===== config.mk =====
export PLATFORM = asap7
export DESIGN_NAME = rst_handshake_gen
export DESIGN_NICKNAME = d
export VERILOG_FILES = /design/src/rtl/rst_pkg.sv /design/src/rtl/sync_bit.sv /design/src/rtl/rst_handshake_gen.sv
export SDC_FILE = /design/constraint.sdc
export NUM_CORES = 1
export LEC_CHECK = 0
export BUFFER_PORTS_ARGS = -buffer_cell BUFx4_ASAP7_75t_R
export CORE_MARGIN = 2.5
export CORE_UTILIZATION = 45
export CORNER = WC
export CTS_CLUSTER_DIAMETER = 8
export DETAILED_ROUTE_END_ITERATION = 6
export PLACE_DENSITY = 0.67
export SYNTH_ARGS = -nofsm -noshare
export SYNTH_HDL_FRONTEND = slang
export SYNTH_SLANG_ARGS = --single-unit

===== constraint.sdc =====
# times in ps, capacitances in fF
create_clock -name clk -period 407 [get_ports clk]
set_input_delay 20.35 -clock clk [delete_from_list [all_inputs] [get_ports clk]]
set_output_delay 20.35 -clock clk [all_outputs]
set_load 3 [all_outputs]

===== src/rtl/rst_pkg.sv =====
// Shared types and default constants for the reset handshake generator and
// anything else that talks to its reset domain crossing.
package rst_pkg;

    typedef enum logic [2:0] {
        IDLE    = 3'd0,
        ASSERT  = 3'd1,
        WAIT_HI = 3'd2,
        RELEASE = 3'd3,
        ERR     = 3'd4
    } state_t;

    localparam int RST_SYNC_STAGES = 2;
    localparam int RST_MIN_ASSERT  = 8;
    localparam int RST_TIMEOUT     = 256;

endpackage


===== src/rtl/sync_bit.sv =====
// N-stage single-bit synchroniser with async active-low reset to a chosen value.
module sync_bit #(
    parameter int   STAGES    = 2,
    parameter logic RESET_VAL = 1'b0
) (
    input  logic clk,
    input  logic rstn,
    input  logic d,
    output logic q
);

    logic [STAGES-1:0] chain;

    always_ff @(posedge clk or negedge rstn) begin
        if (!rstn) begin
            chain <= {STAGES{RESET_VAL}};
        end else begin
            chain <= {chain[STAGES-2:0], d};
        end
    end

    assign q = chain[STAGES-1];

endmodule


===== src/rtl/rst_handshake_gen.sv =====
// Issues an active-low reset into a far domain, holds it for a minimum width,
// then confirms the far domain entered and left reset, with a timeout on each wait.
module rst_handshake_gen
    import rst_pkg::*;
#(
    parameter int SYNC_STAGES = RST_SYNC_STAGES,
    parameter int MIN_ASSERT  = RST_MIN_ASSERT,
    parameter int TIMEOUT     = RST_TIMEOUT
) (
    input  logic clk,
    input  logic rstn,
    input  logic sw_rst_req,
    input  logic rst_ack,
    output logic rst_out_n,
    output logic ready,
    output logic done,
    output logic err
);

    localparam int CNT_MAX = (MIN_ASSERT > TIMEOUT) ? MIN_ASSERT : TIMEOUT;
    localparam int CNT_W   = $clog2(CNT_MAX) + 1;
    localparam logic [CNT_W-1:0] ASSERT_LAST  = CNT_W'(MIN_ASSERT - 1);
    localparam logic [CNT_W-1:0] TIMEOUT_LAST = CNT_W'(TIMEOUT - 1);

    state_t           state, state_nxt;
    logic [CNT_W-1:0] count, count_nxt;
    logic             done_nxt;
    logic             ack_s;

    // Reset value 1 so a power-on reset looks like the far domain is already held.
    sync_bit #(
        .STAGES    (SYNC_STAGES),
        .RESET_VAL (1'b1)
    ) u_ack_sync (
        .clk  (clk),
        .rstn (rstn),
        .d    (rst_ack),
        .q    (ack_s)
    );

    always_comb begin
        state_nxt = state;
        count_nxt = count + CNT_W'(1);
        done_nxt  = 1'b0;
        case (state)
            IDLE: begin
                count_nxt = '0;
                if (sw_rst_req) state_nxt = ASSERT;
            end
            ASSERT: begin
                if (count == ASSERT_LAST) begin
                    state_nxt = WAIT_HI;
                    count_nxt = '0;
                end
            end
            WAIT_HI: begin
                // Ack takes priority over a coincident timeout.
                if (ack_s) begin
                    state_nxt = RELEASE;
                    count_nxt = '0;
                end else if (count == TIMEOUT_LAST) begin
                    state_nxt = ERR;
                end
            end
            RELEASE: begin
                if (!ack_s) begin
                    state_nxt = IDLE;
                    done_nxt  = 1'b1;
                end else if (count == TIMEOUT_LAST) begin
                    state_nxt = ERR;
                end
            end
            ERR: begin
                count_nxt = '0;
                if (sw_rst_req) state_nxt = ASSERT;
            end
            default: begin
                state_nxt = ASSERT;
                count_nxt = '0;
            end
        endcase
    end

    // Outputs are decoded from the next state so they move on the same edge as the state.
    always_ff @(posedge clk or negedge rstn) begin
        if (!rstn) begin
            state     <= ASSERT;
            count     <= '0;
            rst_out_n <= 1'b0;
            ready     <= 1'b0;
            done      <= 1'b0;
            err       <= 1'b0;
        end else begin
            state     <= state_nxt;
            count     <= count_nxt;
            rst_out_n <= (state_nxt == IDLE) || (state_nxt == RELEASE);
            ready     <= (state_nxt == IDLE);
            done      <= done_nxt;
            err       <= (state_nxt == ERR);
        end
    end

endmodule


==> results of run 1 <==
## cells in the mapped netlist
cell type,n,share of area (%)
DFFASRHQNx1,17,50
INVx1,12,4.1
AND3x1,7,4.8
NAND2x1,6,4.1
AND3x2,4,3.2
AND2x2,3,2.1
AND4x1,3,2.4
OA21x2,3,2.4
OAI21x1,3,2.7
AND4x2,2,1.8
AO21x1,2,1.4
BUFx6f,2,2.3
OR2x2,2,1.4
OR3x1,2,1.4
OR4x2,2,1.8
OR5x2,2,2.1
XOR2x2,2,2.5
AO31x2,1,1.8
AO32x1,1,0.91
BUFx4f,1,0.91
NOR3x1,1,1.3
NOR3x2,1,2.3
OA211x2,1,0.91
OR5x1,1,0.91
TIEHIx1,1,0.34
## cell families (layout without fill, tap and decap cells)
group,Yosys count,after routing
buffers and inverters,15,40
other,1,17
DFF,17,17
xor gates and xnor gates,2,2
and+or+nand+nor,36,36
AOI/OAI and AO/OA,11,11
## report_power, final
group	switching (uW)	internal, uW
logic	29.5	31.8
clock network	11.9	7.78
registers	3.83	40.4
total	45.3	80.0
## state kept, by name (all words and copies together) (netlist names)
| register | count |
|---|---|
| rst_out_n | 1 |
| ready | 1 |
| u_ack_sync.chain | 2 |
| state | 3 |
| done | 1 |
| count | 9 |
## cell type report
class | count | share of cell area [%]
Tie cell | 17 | 4.521
Sequential cell | 17 | 39.18
Tap cell | 38 | 6.738
Multi-Input combinational cell | 49 | 32.71
Clock buffer | 4 | 1.773
Timing Repair Buffer | 24 | 11.88
Inverter | 12 | 3.191
## what timing repair did
item	CTS	global route
setup buffers	1	0
hold endpoints to repair	18	0
gates resized for setup	0	0
pin swaps	4	3
endpoints found under the setup margin	1	2
hold buffers	4	0
## per-stage QoR
stage / total power (uW) / TNS [ps]
2_1_floorplan: 95.62 / -60.28
3_3_place_gp: 105.6 / -1.546
3_5_place_dp: 106.1 / -5.467
4_1_cts: 125.8 / -6.406
5_1_grt: 130.4 / -16.29
6_report: 125.4 / -5.939
## final timing paths
path / from / endpoint / slack, ps / cells past startpoint
setup reg to reg: count[4]$_DFF_PN0_ / ready$_DFF_PN0_ / -6 / 5
setup / recovery: count[4]$_DFF_PN0_ / ready$_DFF_PN0_ / -6 / 5
hold / removal: rstn / count[8]$_DFF_PN0_ / 12 / 3
max in group asynchronous: rstn / state[0]$_DFF_PN1_ / 325 / 3
min in group clk: rst_ack / u_ack_sync.chain[0]$_DFF_PN1_ / 14 / 3
hold reg to reg: u_ack_sync.chain[0]$_DFF_PN1_ / u_ack_sync.chain[1]$_DFF_PN1_ / 69 / 1
## per-layer routing
layer / part of all wire (%) / up-vias / global-route usage, % / routed length [um]
M5: 3.2 / 0 / 1.085 / 7
M6: 0 / 0 / 0 / 0
M7: 0 / - / 0 / 0
M2: 38 / 482 / 5.226 / 82
M1: - / 346 / - / -
M4: 8.3 / 7 / 1.333 / 18
M3: 50 / 32 / 4.875 / 108
## worst max-delay path: stages, from the launching register on
cell and delay (ps):
DFFASRHQNx1 99, OR5x2 91, OR5x1 85, AND3x2 40, NOR3x2 21, AND4x2 50
==> results.py, run 1 <==
metrics = {
    "status": {
        "status": "complete, but fails checks",
        "violations": "setup timing",
    },
    "finish": {
        "final_cell_mix": "BUFx2, DFFASRHQNx1, TIEHIx1",
        "multi_input_area_um2": 5.380,
        "area_delta_synth_final_pct": 28.48,
        "fin_util_pct": 60.58,
        "final_common_cell": "BUFx2",
        "num-fill-cells": 151,
        "antenna_cells": 0,
        "fin_nets": 128,
        "drive_gt1_share_pct": 41.46,
        "regArea_um2": 6.444,
        "final_area_um2": 16.45,
        "instances_no_fill": 161,
    },
    "die": {
        "die_area_um2": 106.8,
        "ios": 8,
        "fp.coreArea_um2": 27.15,
        "die_width_um": 10.33,
        "die_h_um": 10.33,
        "rows": 19,
        "start_util_pct": 47.15,
    },
    "grt": {
        "grt_pass1_wl_um": 361,
        "grt_max_degree": 18,
        "grt_pass1_vias": 813,
        "gr-total-overflow": 0,
        "grt_use_total_pct": 2.567,
    },
    "pwr": {
        "irDropWorstVdd_uv": 2911,
        "power.leakage_uw": 0.1651,
        "powerDensity_mw_per_mm2": 7628,
    },
    "timing": {
        "hold_slack_ps": 11.54,
        "fin_crit_sh_pct": 101.5,
        "rsz0062_at_grt": "yes",
        "slew_viol_final": 0,
        "slew_headroom_pct": 63.41,
        "fin_ws_ps": -5.939,
        "fmax_mhz": 2422,
        "period_needed_ps": 412.9,
        "setup_viol": 1,
        "tightest_slew_ps": 117.1,
        "fin_worst_skew_ps": 5.805,
        "final_hold_viol_count": 0,
    },
    "cts": {
        "numCtsBuffers": 3,
        "insertion_delay_ps": 66,
        "clock-sinks": 17,
        "root_buffer": "BUFx2",
        "cts_tree": "built",
        "h-tree-depth": 1,
        "cts_max_path_buffers": 2,
        "cts.clk_slew.worst_paths_ps": 46,
    },
    "logic_synthesis": {
        "ys_seq_area_share_pct": 50.34,
        "synth_xor_area_share_pct": 2.506,
        "avgSynthCellArea_um2": 0.1561,
        "ys_ff_latch": 17,
        "ys.warnings.count": 1,
        "synth_comb_area_leader": "simple AND/OR/NAND/NOR gates",
        "syn_inst": 82,
        "ys_types": 25,
        "synth_adder_area_share_pct": 0,
        "synth_compound_area_share_pct": 10.14,
        "syn_area_um2": 12.80,
        "yosys.area_share.simple_pct": 29.38,
    },
    "setup_path": {
        "start_kind": "flop",
        "criticalPathCategory": "flop to flop",
        "worstPathMaxFanout": 3,
        "critPathArrivalTime_ps": 453,
        "crit_path_end_kind": "flop",
        "cp.required_ps": 447,
    },
    "route": {
        "antenna_left": 0,
        "first_iter_violations": 21,
        "wl_per_cell_um": 1.342,
        "routed-via-count": 867,
        "dr.pass1.iters": 2,
        "drc": 0,
        "wl_um": 216,
        "vias_per_cell": 5.385,
    },
    "placement": {
        "dp_hpwl_um": 170.5,
        "place_area_um2": 15.79,
        "pre_cts_slack_ps": -5.467,
        "placed_cells": 152,
        "gp_congestion": 0.4652,
        "io_buffers": 7,
    },
    "worst_hold_path": {
        "hold_path_class": "input port to asynchronous set/reset pin",
    },
    "run": {
        "maxCapViolCount": 0,
    },
}
(Power assumes the default switching activity.)
==> run 2: changes to the inputs <==
- SKIP_CTS_REPAIR_TIMING: unset -> 1
==> run 2 against run 1 <==
  * The flow still finishes with violations (setup timing)
  * Sequential share of layout area stayed put
  * Combinational power hardly changed
  * Cell count stayed put
  * Via count is 2.4% higher
  * Worst setup slack worse by 1.6 ps
  * Core utilization stayed put
  * Sequential power hardly changed
  * Clock power hardly changed
  * Cell area stayed put
  * Fmax is 0.38% lower
  * Critical path type unchanged
  * Highest routed layer unchanged
==> results.py, run 2 (synthesized netlist as in run 1, its figures left out) <==
metrics = {
    "pwr": {
        "switching_power_uw": 45.37,
        "seqPwrFrac_pct": 35.2,
        "power_frac_comb_pct": 49.0,
        "power.leakage_uw": 0.1651,
        "p_total_uw": 125.5,
        "clock_power_share_pct": 15.8,
        "switching_share_pct": 36.15,
        "irDropWorstVdd_uv": 2790,
        "powerDensity_mw_per_mm2": 7632,
        "p_int_uw": 79.99,
    },
    "setup_path": {
        "crit_path_end_kind": "flop",
        "worstPathMaxFanout": 3,
        "cp.required_ps": 447,
        "critPathArrivalTime_ps": 455,
        "start_kind": "flop",
        "criticalPathCategory": "flop to flop",
    },
    "route": {
        "antenna_left": 0,
        "route.m4.wl_um": 18,
        "routed-via-count": 888,
        "m2Wirelength_um": 85,
        "dr_wl_m3_um": 107,
        "wl_um": 218,
        "wl_per_cell_um": 1.354,
        "drc": 0,
        "first_iter_violations": 7,
        "dr.pass1.iters": 2,
        "vias_per_cell": 5.516,
    },
    "grt": {
        "grt_pass1_wl_um": 356,
        "grt_pass1_vias": 799,
        "grt_use_total_pct": 2.535,
        "gr-total-overflow": 0,
        "grt_max_degree": 18,
    },
    "cts": {
        "cts_tree": "built",
        "cts.clk_slew.worst_paths_ps": 47,
        "clock-sinks": 17,
        "insertion_delay_ps": 66,
        "numCtsBuffers": 3,
        "h-tree-depth": 1,
        "cts_max_path_buffers": 2,
        "root_buffer": "BUFx2",
    },
    "finish": {
        "reg_top3": "count (9), state (3), u_ack_sync.chain (2)",
        "final_cell_mix": "BUFx2, DFFASRHQNx1, TIEHIx1",
        "final_common_cell": "BUFx2",
        "largest_reg_flops": 9,
        "final_area_um2": 16.45,
        "area_delta_synth_final_pct": 28.48,
        "num-fill-cells": 149,
        "fin_util_pct": 60.58,
        "antenna_cells": 0,
        "drive_gt1_share_pct": 41.46,
        "top_register": "count",
        "fin_nets": 128,
    },
    "timing": {
        "final_hold_viol_count": 0,
        "fin_worst_skew_ps": 6.249,
        "fmax_mhz": 2412,
        "tightest_slew_ps": 119.4,
        "slew_viol_final": 0,
        "period_needed_ps": 414.5,
        "fin_ws_ps": -7.529,
        "fin_crit_sh_pct": 101.8,
        "setup_viol": 1,
        "slew_headroom_pct": 62.68,
        "rsz0062_at_grt": "yes",
    },
    "placement": {
        "gp_congestion": 0.4652,
        "place_area_um2": 15.79,
        "pre_cts_slack_ps": -5.467,
        "dp_hpwl_um": 170.5,
        "io_buffers": 7,
    },
    "die": {
        "die_h_um": 10.33,
        "die_area_um2": 106.8,
        "ios": 8,
        "die_width_um": 10.33,
        "rows": 19,
        "fp.coreArea_um2": 27.15,
        "start_util_pct": 47.15,
    },
    "status": {
        "violations": "setup timing",
        "status": "complete, but fails checks",
    },
    "run": {
        "maxCapViolCount": 0,
    },
    "worst_hold_path": {
        "hold_path_class": "input port to asynchronous set/reset pin",
    },
}
-- run 2: path summary, 6_finish.rpt --
| check | from | endpoint | slack [ps] | cells after the start |
|---|---|---|---|---|
| min in group clk | rst_ack | u_ack_sync.chain[0]$_DFF_PN1_ | 14 | 3 |
| worst max register to register | count[1]$_DFF_PN0_ | ready$_DFF_PN0_ | -8 | 5 |
| worst min-delay path | rstn | count[6]$_DFF_PN0_ | 12 | 3 |
| max in group asynchronous | rstn | u_ack_sync.chain[0]$_DFF_PN1_ | 323 | 3 |
| worst max-delay path | count[1]$_DFF_PN0_ | ready$_DFF_PN0_ | -8 | 5 |
| worst min register to register | u_ack_sync.chain[0]$_DFF_PN1_ | u_ack_sync.chain[1]$_DFF_PN1_ | 69 | 1 |
-- run 2: area by class of cell --
type                       instances  area, um^2  share of cell area, %
tap                               38       1.108                  6.738
inverter                          12      0.5249                  3.191
multi-input combinational         49       5.380                  32.71
tie                               17      0.7436                  4.521
timing repair buffer              24       1.954                  11.88
clock buffer                       4      0.2916                  1.773
sequential                        17       6.444                  39.18
-- run 2: layer usage --
layer | up-vias | track usage (%) | share of wire [%]
M1 | 346 | - | -
M2 | 499 | 5.162 | 39
M3 | 36 | 4.791 | 49
M4 | 7 | 1.370 | 8.3
M5 | 0 | 1.048 | 3.2
M6 | 0 | 0 | 0
M7 | - | 0 | 0
-- run 2: worst max-delay path, stage by stage, from the launching register on --
cell	delay [ps]
DFFASRHQNx1	99
OR5x2	91
OR5x1	85
AND3x2	42
NOR3x2	21
AND4x2	50
-- run 2: power by group through the flow --
stage / registers (uW) / clock network (uW) / logic, uW
CTS: 44.2 / 20.0 / 61.2
finish: 44.2 / 19.8 / 61.5
detailed placement: 45.2 / 0 / 61.0
floorplan: 47.2 / 0 / 48.4
global route: 44.7 / 21.2 / 64.5
global placement: 45.1 / 0 / 60.5
-- run 2: stage by stage --
step | setup TNS [ps] | hold WS, ps | std cells
floorplan | -60.28 | -22.49 | 98
global placement | -1.546 | 35.53 | 152
detailed placement | -5.467 | 36.05 | 152
CTS | -11.58 | -46.10 | 156
global route | -18.25 | 8.654 | 161
finish | -7.529 | 12.14 | 161
